## src/rtl/pc_reg.sv

```systemverilog
// pc_reg: program counter register for the RISC-V core.
//
// Holds the address of the instruction currently being fetched. On every
// rising clock edge out of reset the next-PC value from the fetch/branch
// logic is loaded, unless the pipeline asserts a stall, in which case the
// current PC is held. The register is a pure pass-through: no increment and
// no wrap logic live here.
//
// Optional build macro:
//   PC_ALIGN_CHECK_EN - adds the registered O_misaligned flag, set when a
//                       loaded address is not 4-byte aligned. The PC itself
//                       still loads the unmodified address; trapping on the
//                       flag is left to the trap logic.
//
// Ports:
//   I_clk        in   1      system clock, rising edge active
//   I_rst        in   1      asynchronous reset, active-low (0 = in reset)
//   I_stall      in   1      1 = hold current PC, 0 = load I_address
//   I_address    in   WIDTH  next-PC value from fetch/branch logic
//   O_misaligned out  1      alignment fault flag (PC_ALIGN_CHECK_EN only)
//   O_address    out  WIDTH  current PC, registered
//
// Parameters:
//   WIDTH        address path width (at least 2 for the alignment check)
//   RESET_ADDR   boot address driven while I_rst is low

module pc_reg #(
    parameter int unsigned      WIDTH      = 32,
    parameter logic [WIDTH-1:0] RESET_ADDR = WIDTH'(32'h0000_0000)
) (
    input  logic             I_clk,
    input  logic             I_rst,
    input  logic             I_stall,
    input  logic [WIDTH-1:0] I_address,
`ifdef PC_ALIGN_CHECK_EN
    output logic             O_misaligned,
`endif
    output logic [WIDTH-1:0] O_address
);

    // Load enable: a stall simply suppresses the update.
    logic load_c;

    assign load_c = ~I_stall;

    // PC register; the async reset dominates any concurrent clock edge or
    // stall, so the boot address is visible immediately on reset assertion.
    always_ff @(posedge I_clk or negedge I_rst) begin
        if (!I_rst) begin
            O_address <= RESET_ADDR;
        end else if (load_c) begin
            O_address <= I_address;
        end
    end

`ifdef PC_ALIGN_CHECK_EN
    // Alignment flag tracks the address it was computed from, so it is
    // updated on the same loading edges and holds across stalls.
    logic misaligned_c;

    assign misaligned_c = (I_address[1:0] != 2'b00);

    always_ff @(posedge I_clk or negedge I_rst) begin
        if (!I_rst) begin
            O_misaligned <= 1'b0;
        end else if (load_c) begin
            O_misaligned <= misaligned_c;
        end
    end
`endif

endmodule

```

## config.mk

```make
export PLATFORM = ihp-sg13g2
export DESIGN_NAME = pc_reg
export DESIGN_NICKNAME = d
export VERILOG_FILES = /design/src/rtl/pc_reg.sv
export SDC_FILE = /design/constraint.sdc
export NUM_CORES = 1
export LEC_CHECK = 0
export ABC_CLOCK_PERIOD_IN_PS = 800
export BUFFER_PORTS_ARGS = -buffer_cell sg13g2_buf_2
export CAP_MARGIN = 10
export CORE_MARGIN = 17
export CORE_UTILIZATION = 35
export CTS_BUF_LIST = sg13g2_buf_16
export CTS_CLUSTER_DIAMETER = 150
export DETAILED_ROUTE_END_ITERATION = 6
export PLACE_DENSITY_LB_ADDON = 0.05
export SLEW_MARGIN = 10
export SYNTH_ARGS = -nofsm -noshare
export SYNTH_HDL_FRONTEND = slang
export SYNTH_SLANG_ARGS = --single-unit
```

## constraint.sdc

```tcl
create_clock -name I_clk -period 0.8 [get_ports I_clk]
set_clock_uncertainty 0.05 [all_clocks]
set_input_delay 0.08 -clock I_clk [delete_from_list [all_inputs] [get_ports I_clk]]
set_output_delay 0.08 -clock I_clk [all_outputs]
set_load 0.1 [all_outputs]
```

==> implementation parameters, run 1 <==
Parameter                              Value

Setup path
  Cell breakdown of the critical path    buf_2
  Depth of the most critical reg-to-reg path    1
  Cell with the largest stage delay on the worst path    buf_2
  Worst reg2reg endpoint    O_address[31]$_DFFE_PN0N_
  Cell type group with the largest total delay on the critical path    buffers and inverters
  Launching element of the worst setup path    O_address[25]$_DFFE_PN0N_
  Critical path's largest stage delay    roughly 0.22 ns
  Largest fanout on the critical path    2
  Worst path arrival time    between 0.5 and 0.6 ns
  CP Data Required Time    approximately 0.67 ns
  Slack of the worst reg-to-reg path    0.32 ns
  Nature of the critical path startpoint    flip-flop
  Crit path buffers/inverters    1
  Category of the most critical setup path    flip-flop to primary output
  Category of the worst setup path capture point    primary output
  Levels on crit path    1
  Crit Reg-Reg Startpoint    O_address[31]$_DFFE_PN0N_

Pwr
  Reported leakage power    around 230 nW
  Internal power component    about 0.0042 W
  Power density relative to cell area    ~1700 nW/µm²
  Peak supply drop    ~13000 µV
  Total power    between 0.005 and 0.006 W
  Proportion of power drawn by combinational gates    roughly 16%
  Part of the total power dissipated in sequential elements    a little over two fifths
  Sw Ratio    a little under a quarter
  Switching power    about 0.0013 W
  Clock power share    around two fifths

Clock tree
  Clock buffer count from CTS    9
  Post-CTS setup repair buffer count    0
  Number of clock sinks seen by CTS    32
  Hold buffer count at cts    0
  Cell chosen for the clock root    buf_16
  Clock-pin slew reported for the worst setup and hold paths after clock tree synthesis    ~0.020 ns
  Clock Tree Buf Depth    2
  CTS H-tree depth    3
  Total of cells resized after clock tree synthesis    0
  CTS tree    done
  Worst-Skew Late Latency    ~0.16 ns

GRT
  Largest net degree at the start of global routing    9
  Initial antenna violation count    0
  GRT Util Overall    roughly 4.8%
  Vias in the first global route    roughly 900
  Wire length of the first global-routing pass    6690 µm
  Total gr overflow    0

Timing
  Ratio of final minimum period to clock period    86.6%
  Tightest slew margin relative to the limit    91.2%
  Maximum achievable frequency    approximately 1.4 GHz
  Count of pins over their slew limit    0
  Setup repair after global routing missed its margin    false
  Worst slew pin tran    0.220 ns
  Final min period    0.693 ns
  Smallest setup slack after layout    between 0.1 and 0.15 ns
  Fin Setup TNS    0 ns
  Pins over their fanout limit    0
  Final setup violation count    0
  Final Hold Viols    0

Route
  Total iterations of the first detailed-routing run    4
  Initial DRC count    42
  DRC    0
  Via-to-Cell Ratio    a little under 5
  Routed via count    770
  Routed len/inst    28.0 µm
  Routed Wire Length    4340 µm
  Antenna-violating nets left    0

Hold path
  Type of the tightest min-delay check    primary input to flip-flop
  Sink of the worst hold path    O_address[13]$_DFFE_PN0N_
  HP Start    I_address[13]
  Hold Crit Depth    2

Layout
  Final-stage net count    185
  Most frequent cells in the layout    buf_2 (73), dfrbpq_1 (30), mux2_1 (30), buf_16 (9), inv_1 (7)
  Regs by FF count    O_address x32
  Diode insertion count for antenna repair    0
  Filler-free cell count of the finished design    155
  Area Growth Syn to Fin    40.8%
  Max reg flops    32
  Largest register by flop count    O_address
  Most frequent standard cell in the layout excluding fill and tap cells    buf_2
  Share of final-layout standard cells stronger than drive strength 1    a little under three fifths

Floorplanning
  Number of primary I/O pins    between 60 and 70
  Height of the die    between 100 and 150 µm
  Area of the die    ~13000 µm²
  Effective utilization at floorplan    between 30 and 40%
  Die X-Extent    between 100 and 150 µm
  Core Box Area    between 6000 and 7000 µm²
  Tapcells    0
  Standard-cell row count    21

Place
  DP Cell Count    139
  Number of I/O port buffers    66
  RePlAce Congestion    a little over 0.5
  Half-perimeter wire length after detailed placement    3500 µm
  Pre-CTS setup slack    0.0700 ns

Synthesis
  Register area share after synthesis    roughly 67%
  Synth Area per Inst    ~34 µm²
  Synth warnings    1
  Count of state elements after synthesis    32
  Synthesized instance count    a little under 70
  Netlist cell types    4
  Total standard cell area after synthesis    ~2300 µm²
  Nets in the synthesized netlist    just over 100

Job
  MaxCap Viol Count    0

Status
  Outcome    finished, final reports clean
## layer usage
layer	global-route usage (%)	routed length (µm)
Metal5	0	0
Metal2	11.9	2280
Metal4	0	29
Metal3	7.86	2040
## Yosys cell counts (all sizes together)
cell,count,area [µm²]
mux2,32,584
dfrbpq,32,1570
buf,4,181
## logic make-up after synthesis
logic type  Yosys count  synth area share, %
buf+inv               4                 7.78
flops                32                 67.2
mux                  32                 25.0
## power groups by stage
stage,Sequential [W],Combinational [W],Clock [W]
5_1_grt,0.00237,0.000918,0.00235
3_3_place_gp,0.00237,0.000893,0
2_1_floorplan,0.00291,0.000161,0
6_report,0.00236,0.000885,0.00225
4_1_cts,0.00236,0.000895,0.00229
3_5_place_dp,0.00237,0.000894,0
## worst max-delay path by stage
stage          slack [ns]                  endpoint
6_report             0.11             O_address[25]
5_1_grt              0.07             O_address[12]
4_1_cts              0.09             O_address[20]
3_5_place_dp         0.07  O_address[4]$_DFFE_PN0N_
3_3_place_gp         0.08  O_address[4]$_DFFE_PN0N_
2_1_floorplan        0.02  O_address[0]$_DFFE_PN0N_
## metrics by stage
step	instance area, µm²	hold WS [ns]	util, %
floorplan	2340	0.127	-
global placement	2840	0.221	44.1
detailed placement	2840	0.223	44.1
CTS	3290	0.0524	51.0
global route	3290	0.0513	51.0
finish	3290	0.0638	51.0
## area by class of cell
| type | instances | area [µm²] |
|---|---|---|
| flip-flops and latches | 32 | 1570 |
| fillers | 349 | 3150 |
| repair buffers | 75 | 684 |
| clock buffers | 9 | 408 |
| clock inverters | 7 | 38.1 |
| multi-input cells | 32 | 584 |
No activity file was read; power rests on OpenSTA's default activity.
==> run 2, diff against run 1 <==
--- a/config.mk
+++ b/config.mk
@@ -14,6 +14,7 @@
 export CTS_CLUSTER_DIAMETER = 150
 export DETAILED_ROUTE_END_ITERATION = 6
 export PLACE_DENSITY_LB_ADDON = 0.05
+export RECOVER_POWER = 100
 export SLEW_MARGIN = 10
 export SYNTH_ARGS = -nofsm -noshare
 export SYNTH_HDL_FRONTEND = slang
==> run 2 against run 1 <==
  * Sequential power about the same
  * Worst hold slack is essentially flat
  * Via count is 0.65% higher
  * Cell count stayed put
  * Clock-buffer cell count is the same
  * Total power shrank 0.16%
  * Critical endpoint is now O_address[19]
  * Largest cell class unchanged
  * Largest power group unchanged
  * Highest routed layer unchanged
==> implementation parameters, run 2 (synthesis results as in run 1) <==
Parameter                              Value

Status
  Outcome    finished, final reports clean (unchanged)

Setup path
  Critical path's largest stage delay    0.22 ns (about the same)
  Category of the worst setup path capture point    primary output (unchanged)
  Crit path buffers/inverters    1 (unchanged)
  Worst path arrival time    0.56 ns (about the same)
  Nature of the critical path startpoint    flip-flop (unchanged)
  Category of the most critical setup path    flip-flop to primary output (unchanged)
  Cell type group with the largest total delay on the critical path    buffers and inverters (unchanged)
  Cell with the largest stage delay on the worst path    buf_2 (unchanged)
  CP Data Required Time    0.67 ns (about the same)
  Largest fanout on the critical path    2 (unchanged)
  Cell breakdown of the critical path    buf_2 (unchanged)

Pwr
  Power density relative to cell area    1680 nW/µm² (was 1670 nW/µm²)
  Reported leakage power    227 nW (was 228 nW)
  Part of the total power dissipated in sequential elements    43.0% (was 42.9%)
  Internal power component    0.00419 W (was 0.00420 W)
  Total power    0.00549 W (was 0.00550 W)
  Clock power share    41.0% (about the same)
  Proportion of power drawn by combinational gates    16.0% (was 16.1%)
  Peak supply drop    6870 µV (was 13200 µV)
  Switching power    0.00130 W (about the same)
  Sw Ratio    23.6% (about the same)

Clock tree
  Cell chosen for the clock root    buf_16 (unchanged)
  Total of cells resized after clock tree synthesis    0 (unchanged)
  CTS H-tree depth    3 (unchanged)
  Hold buffer count at cts    0 (unchanged)
  Clock-pin slew reported for the worst setup and hold paths after clock tree synthesis    0.02 ns (about the same)
  Post-CTS setup repair buffer count    0 (unchanged)
  Worst-Skew Late Latency    0.16 ns (about the same)
  CTS tree    done (unchanged)
  Clock buffer count from CTS    9 (unchanged)
  Clock Tree Buf Depth    2 (unchanged)
  Number of clock sinks seen by CTS    32 (unchanged)

GRT
  Wire length of the first global-routing pass    6690 µm (unchanged)
  Initial antenna violation count    0 (unchanged)
  Largest net degree at the start of global routing    9 (unchanged)
  Vias in the first global route    904 (unchanged)
  Total gr overflow    0 (unchanged)
  GRT Util Overall    4.82% (unchanged)

Layout
  Filler-free cell count of the finished design    155 (unchanged)
  Diode insertion count for antenna repair    0 (unchanged)
  Max reg flops    32 (unchanged)
  Regs by FF count    O_address x32 (unchanged)
  Largest register by flop count    O_address (unchanged)
  Final standard cell utilization of the core    50.7% (was 51.0%)
  Most frequent cells in the layout    buf_2 (64), dfrbpq_1 (30), mux2_1 (30), buf_1 (11), buf_16 (9) (was buf_2 (73), dfrbpq_1 (30), mux2_1 (30), buf_16 (9), inv_1 (7))
  Area Growth Syn to Fin    39.8% (was 40.8%)
  Most frequent standard cell in the layout excluding fill and tap cells    buf_2 (unchanged)
  Final-stage net count    185 (unchanged)
  Share of final-layout standard cells stronger than drive strength 1    49.7% (was 56.1%)
  Post-layout instance area    3260 µm² (was 3290 µm²)

Timing
  Ratio of final minimum period to clock period    86.6% (about the same)
  Final Hold Viols    0 (unchanged)
  Worst slew pin tran    0.232 ns (was 0.220 ns)
  Setup repair after global routing missed its margin    false (unchanged)
  Tightest slew margin relative to the limit    90.8% (was 91.2%)
  Final min period    0.693 ns (about the same)
  Maximum achievable frequency    1.44 GHz (about the same)
  Pins over their fanout limit    0 (unchanged)
  Count of pins over their slew limit    0 (unchanged)
  Final setup violation count    0 (unchanged)
  Fin Setup TNS    0 ns (unchanged)

Place
  RePlAce Congestion    0.520 (unchanged)
  Number of I/O port buffers    66 (unchanged)
  DP Cell Count    139 (unchanged)
  Half-perimeter wire length after detailed placement    3500 µm (unchanged)
  Instance area at placement    2840 µm² (unchanged)

Floorplanning
  Area of the die    13400 µm² (unchanged)
  Effective utilization at floorplan    36.2% (unchanged)
  Tapcells    0 (unchanged)
  Die X-Extent    116 µm (unchanged)
  Core Box Area    6440 µm² (unchanged)
  Standard-cell row count    21 (unchanged)
  Number of primary I/O pins    67 (unchanged)
  Height of the die    116 µm (unchanged)

Route
  Routed Wire Length    4330 µm (was 4340 µm)
  Routed len/inst    27.9 µm (was 28.0 µm)
  Antenna-violating nets left    0 (unchanged)
  Total iterations of the first detailed-routing run    4 (unchanged)
  Routed via count    775 (was 770)
  Initial DRC count    41 (was 42)
  Total length of routed Metal4 wires    29 µm (unchanged)
  Total routed wire length on the Metal2 layer    2280 µm (about the same)
  Via-to-Cell Ratio    5.00 (was 4.97)
  Routed Metal3 length    2010 µm (was 2040 µm)
  DRC    0 (unchanged)

Hold path
  Type of the tightest min-delay check    primary input to flip-flop (unchanged)

Job
  MaxCap Viol Count    0 (unchanged)
==> run 2: cell count changes in the layout (fill, tap and decap cells not counted) <==
cell | before | now
buf_1 | 1 | 11
buf_2 | 73 | 64
buf_4 | 1 | 0
==> run 2: layout make-up <==
class	count	area [µm²]
clock buffers	9	408
multi-input cells	32	584
flip-flops and latches	32	1570
repair buffers	75	660
fillers	356	3180
clock inverters	7	38.1
==> run 2: worst paths after layout <==
path,cells past startpoint,to,slack [ns],startpoint
worst min register to register,1,O_address[5]$_DFFE_PN0N_,0.26,O_address[5]$_DFFE_PN0N_
worst max-delay path,1,O_address[19],0.11,O_address[19]$_DFFE_PN0N_
worst min-delay path,2,O_address[13]$_DFFE_PN0N_,0.06,I_address[13]
min in group asynchronous,1,O_address[4]$_DFFE_PN0N_,0.20,I_rst
worst max register to register,1,O_address[31]$_DFFE_PN0N_,0.32,O_address[31]$_DFFE_PN0N_
max in group asynchronous,2,O_address[19]$_DFFE_PN0N_,0.20,I_rst
==> run 2: per-stage QoR <==
step	worst slack (ns)	hold slack, ns
floorplan	0.0184	0.127
global placement	0.0765	0.221
detailed placement	0.0700	0.223
CTS	0.0919	0.0524
global route	0.0480	0.0513
finish	0.107	0.0640
==> run 2: routing by layer <==
layer	vias to the layer above	GRT usage (%)	share of wire, %
Metal1	437	-	-
Metal2	336	11.9	53
Metal3	2	7.86	47
Metal4	0	0	0.67
Metal5	-	0	0
==> run 2: power by group through the flow <==
stage / registers, W / clock network [W] / logic [W]
5_1_grt: 0.00237 / 0.00235 / 0.000911
6_report: 0.00236 / 0.00225 / 0.000879
4_1_cts: 0.00236 / 0.00229 / 0.000895
2_1_floorplan: 0.00291 / 0 / 0.000161
3_3_place_gp: 0.00237 / 0 / 0.000893
3_5_place_dp: 0.00237 / 0 / 0.000894
==> run 3, diff against run 2 <==
==> constraint.sdc (replaced) <==
create_clock -name I_clk -period 0.8 [get_ports I_clk]
set_clock_uncertainty 0.05 [all_clocks]
set_input_delay 0.08 -clock I_clk [delete_from_list [all_inputs] [get_ports I_clk]]
set_output_delay 0.08 -clock I_clk [all_outputs]
set_load 0.05 [all_outputs]
==> run 3 against run 2 <==
  * Final area decreased by 0.83%
  * Maximum frequency is 1.6% higher
  * Worst setup slack better by 0.011 ns
  * Cell count shrank 2.6%
  * Wire length is 1.4% lower
  * Critical path depth unchanged
  * First-iteration DRC count decreased by 39%
  * Clock power decreased by 4%
  * Global-route usage down 0.075 points
  * Total power shrank 7.1%
==> implementation parameters, run 3 (synthesis results as in run 1) <==
Parameter                              Value

Layout
  Most frequent cells in the layout    buf_1 (42), buf_2 (33), dfrbpq_1 (32), mux2_1 (30), buf_16 (9) (was buf_2 (64), dfrbpq_1 (30), mux2_1 (30), buf_1 (11), buf_16 (9))
  Largest register by flop count    O_address (unchanged)
  Most frequent standard cell in the layout excluding fill and tap cells    buf_1 (was buf_2)
  Diode insertion count for antenna repair    0 (unchanged)
  Multi-input logic area    584 µm² (unchanged)
  Area Growth Syn to Fin    38.6% (was 39.8%)
  Max reg flops    32 (unchanged)
  Filler cell count    360 (was 356)
  Register area    1570 µm² (about the same)
  Regs by FF count    O_address x32 (unchanged)
  Share of final-layout standard cells stronger than drive strength 1    31.1% (was 49.7%)
  Final-stage net count    188 (was 185)

GRT
  GRT Util Overall    4.74% (was 4.82%)
  Total gr overflow    0 (unchanged)
  Wire length of the first global-routing pass    6640 µm (was 6690 µm)
  Metal3 track utilization from global routing    7.89% (was 7.86%)
  Global-route track usage on Metal2    11.5% (was 11.9%)
  Most Crowded Layer GR    Metal2 (unchanged)
  Largest net degree at the start of global routing    9 (unchanged)
  GR Layer Usage Metal4    0% (unchanged)
  Initial antenna violation count    0 (unchanged)
  Vias in the first global route    938 (was 904)

Setup path
  Cell with the largest stage delay on the worst path    buf_1 (was buf_2)
  Depth of the most critical reg-to-reg path    1 (unchanged)
  Crit path buffers/inverters    1 (unchanged)
  Worst path arrival time    0.55 ns (was 0.56 ns)
  Cell breakdown of the critical path    buf_1 (was buf_2)
  CP Data Required Time    0.67 ns (about the same)
  Levels on crit path    1 (unchanged)
  Nature of the critical path startpoint    flip-flop (unchanged)
  Category of the worst setup path capture point    primary output (unchanged)
  Critical path's largest stage delay    0.21 ns (was 0.22 ns)
  Largest fanout on the critical path    2 (unchanged)
  Category of the most critical setup path    flip-flop to primary output (unchanged)
  Cell type group with the largest total delay on the critical path    buffers and inverters (unchanged)

Hold path
  Hold Crit Depth    2 (unchanged)
  Type of the tightest min-delay check    primary input to flip-flop (unchanged)

Place
  Half-perimeter wire length after detailed placement    3530 µm (was 3500 µm)
  RePlAce Congestion    0.513 (was 0.520)
  Number of I/O port buffers    66 (unchanged)

Pwr
  Peak supply drop    6580 µV (was 6870 µV)
  Reported leakage power    229 nW (was 227 nW)
  Total power    0.00510 W (was 0.00549 W)
  Power density relative to cell area    1580 nW/µm² (was 1680 nW/µm²)
  Sw Ratio    18.8% (was 23.6%)
  Proportion of power drawn by combinational gates    11.3% (was 16.0%)
  Internal power component    0.00414 W (was 0.00419 W)
  Clock power share    42.5% (was 41.0%)
  Switching power    0.000957 W (was 0.00130 W)
  Part of the total power dissipated in sequential elements    46.2% (was 43.0%)

Timing
  Count of pins over their slew limit    0 (unchanged)
  Fin Setup TNS    0 ns (unchanged)
  Tightest slew margin relative to the limit    90.7% (was 90.8%)
  Worst slew pin tran    0.233 ns (was 0.232 ns)
  Final setup violation count    0 (unchanged)
  Ratio of final minimum period to clock period    85.2% (was 86.6%)
  Maximum achievable frequency    1.47 GHz (was 1.44 GHz)
  Final min period    0.682 ns (was 0.693 ns)
  Final Hold Viols    0 (unchanged)
  Setup repair after global routing missed its margin    false (unchanged)
  Pins over their fanout limit    0 (unchanged)

Status
  Outcome    finished, final reports clean (unchanged)

Route
  Total iterations of the first detailed-routing run    4 (unchanged)
  Antenna-violating nets left    0 (unchanged)
  Via-to-Cell Ratio    5.19 (was 5.00)
  DRC    0 (unchanged)
  Routed Metal3 length    2030 µm (was 2010 µm)
  Routed len/inst    28.3 µm (was 27.9 µm)
  Initial DRC count    25 (was 41)
  Total routed wire length on the Metal2 layer    2220 µm (was 2280 µm)
  Total length of routed Metal4 wires    17 µm (was 29 µm)
  Routed via count    784 (was 775)
  Routed Wire Length    4270 µm (was 4330 µm)

Floorplanning
  Tapcells    0 (unchanged)
  Die X-Extent    116 µm (unchanged)
  Core Box Area    6440 µm² (unchanged)
  Area of the die    13400 µm² (unchanged)
  Standard-cell row count    21 (unchanged)
  Effective utilization at floorplan    36.2% (unchanged)
  Height of the die    116 µm (unchanged)
  Number of primary I/O pins    67 (unchanged)

Job
  MaxCap Viol Count    0 (unchanged)

Clock tree
  Total of cells resized after clock tree synthesis    0 (unchanged)
  Post-CTS setup repair buffer count    0 (unchanged)
  Number of clock sinks seen by CTS    32 (unchanged)
  Hold buffer count at cts    0 (unchanged)
  Cell chosen for the clock root    buf_16 (unchanged)
  CTS H-tree depth    3 (unchanged)
  Worst-Skew Late Latency    0.15 ns (was 0.16 ns)
  Clock buffer count from CTS    9 (unchanged)
  Clock Tree Buf Depth    2 (unchanged)
  CTS tree    done (unchanged)
  Clock-pin slew reported for the worst setup and hold paths after clock tree synthesis    0.02 ns (about the same)
-- run 3: changes by cell type in the layout (fill, tap and decap cells not counted) --
| cell | delta |
|---|---|
| buf_8 | +3 |
| dfrbpq_2 | -2 |
| buf_2 | -31 |
| buf_1 | +31 |
| dfrbpq_1 | +2 |
| inv_1 | -7 |
-- run 3: worst paths after layout --
| kind | from | to | slack [ns] |
|---|---|---|---|
| setup / recovery | O_address[25]$_DFFE_PN0N_ | O_address[25] | 0.12 |
| min in group asynchronous | I_rst | O_address[16]$_DFFE_PN0N_ | 0.14 |
| hold reg to reg | O_address[16]$_DFFE_PN0N_ | O_address[16]$_DFFE_PN0N_ | 0.26 |
| setup reg to reg | O_address[29]$_DFFE_PN0N_ | O_address[29]$_DFFE_PN0N_ | 0.33 |
| hold / removal | I_address[16] | O_address[16]$_DFFE_PN0N_ | 0.07 |
| max in group asynchronous | I_rst | O_address[29]$_DFFE_PN0N_ | 0.19 |
-- run 3: per-stage QoR --
stage / instances / cell area [µm²] / setup WS (ns) / utilization (%) / hold WS, ns
after floorplan: 68 / 2330 / 0.176 / - / 0.127
after global placement: 142 / 2920 / 0.106 / 45.3 / 0.223
after detailed placement: 142 / 2920 / 0.0822 / 45.3 / 0.223
after CTS: 151 / 3330 / 0.164 / 51.7 / 0.0557
after global routing: 151 / 3240 / 0.0798 / 50.2 / 0.0593
final: 151 / 3240 / 0.118 / 50.2 / 0.0657
-- run 3: layout make-up --
type                       count  area share, %
multi-input combinational     32           18.1
sequential                    32           48.5
clock buffer                   9           12.6
timing repair buffer          78           20.9
-- run 3: power by group through the flow --
stage | clock network, W | registers (W) | logic (W)
after floorplan | 0 | 0.00262 | 0.000160
after global placement | 0 | 0.00237 | 0.000629
after detailed placement | 0 | 0.00237 | 0.000632
after CTS | 0.00219 | 0.00236 | 0.000632
after global routing | 0.00225 | 0.00237 | 0.000611
final | 0.00217 | 0.00235 | 0.000578
-- run 3: per-layer routing --
metal	vias to the layer above	share of wire [%]
Metal1	434	-
Metal4	0	0.40
Metal5	-	0
Metal3	4	47
Metal2	346	52
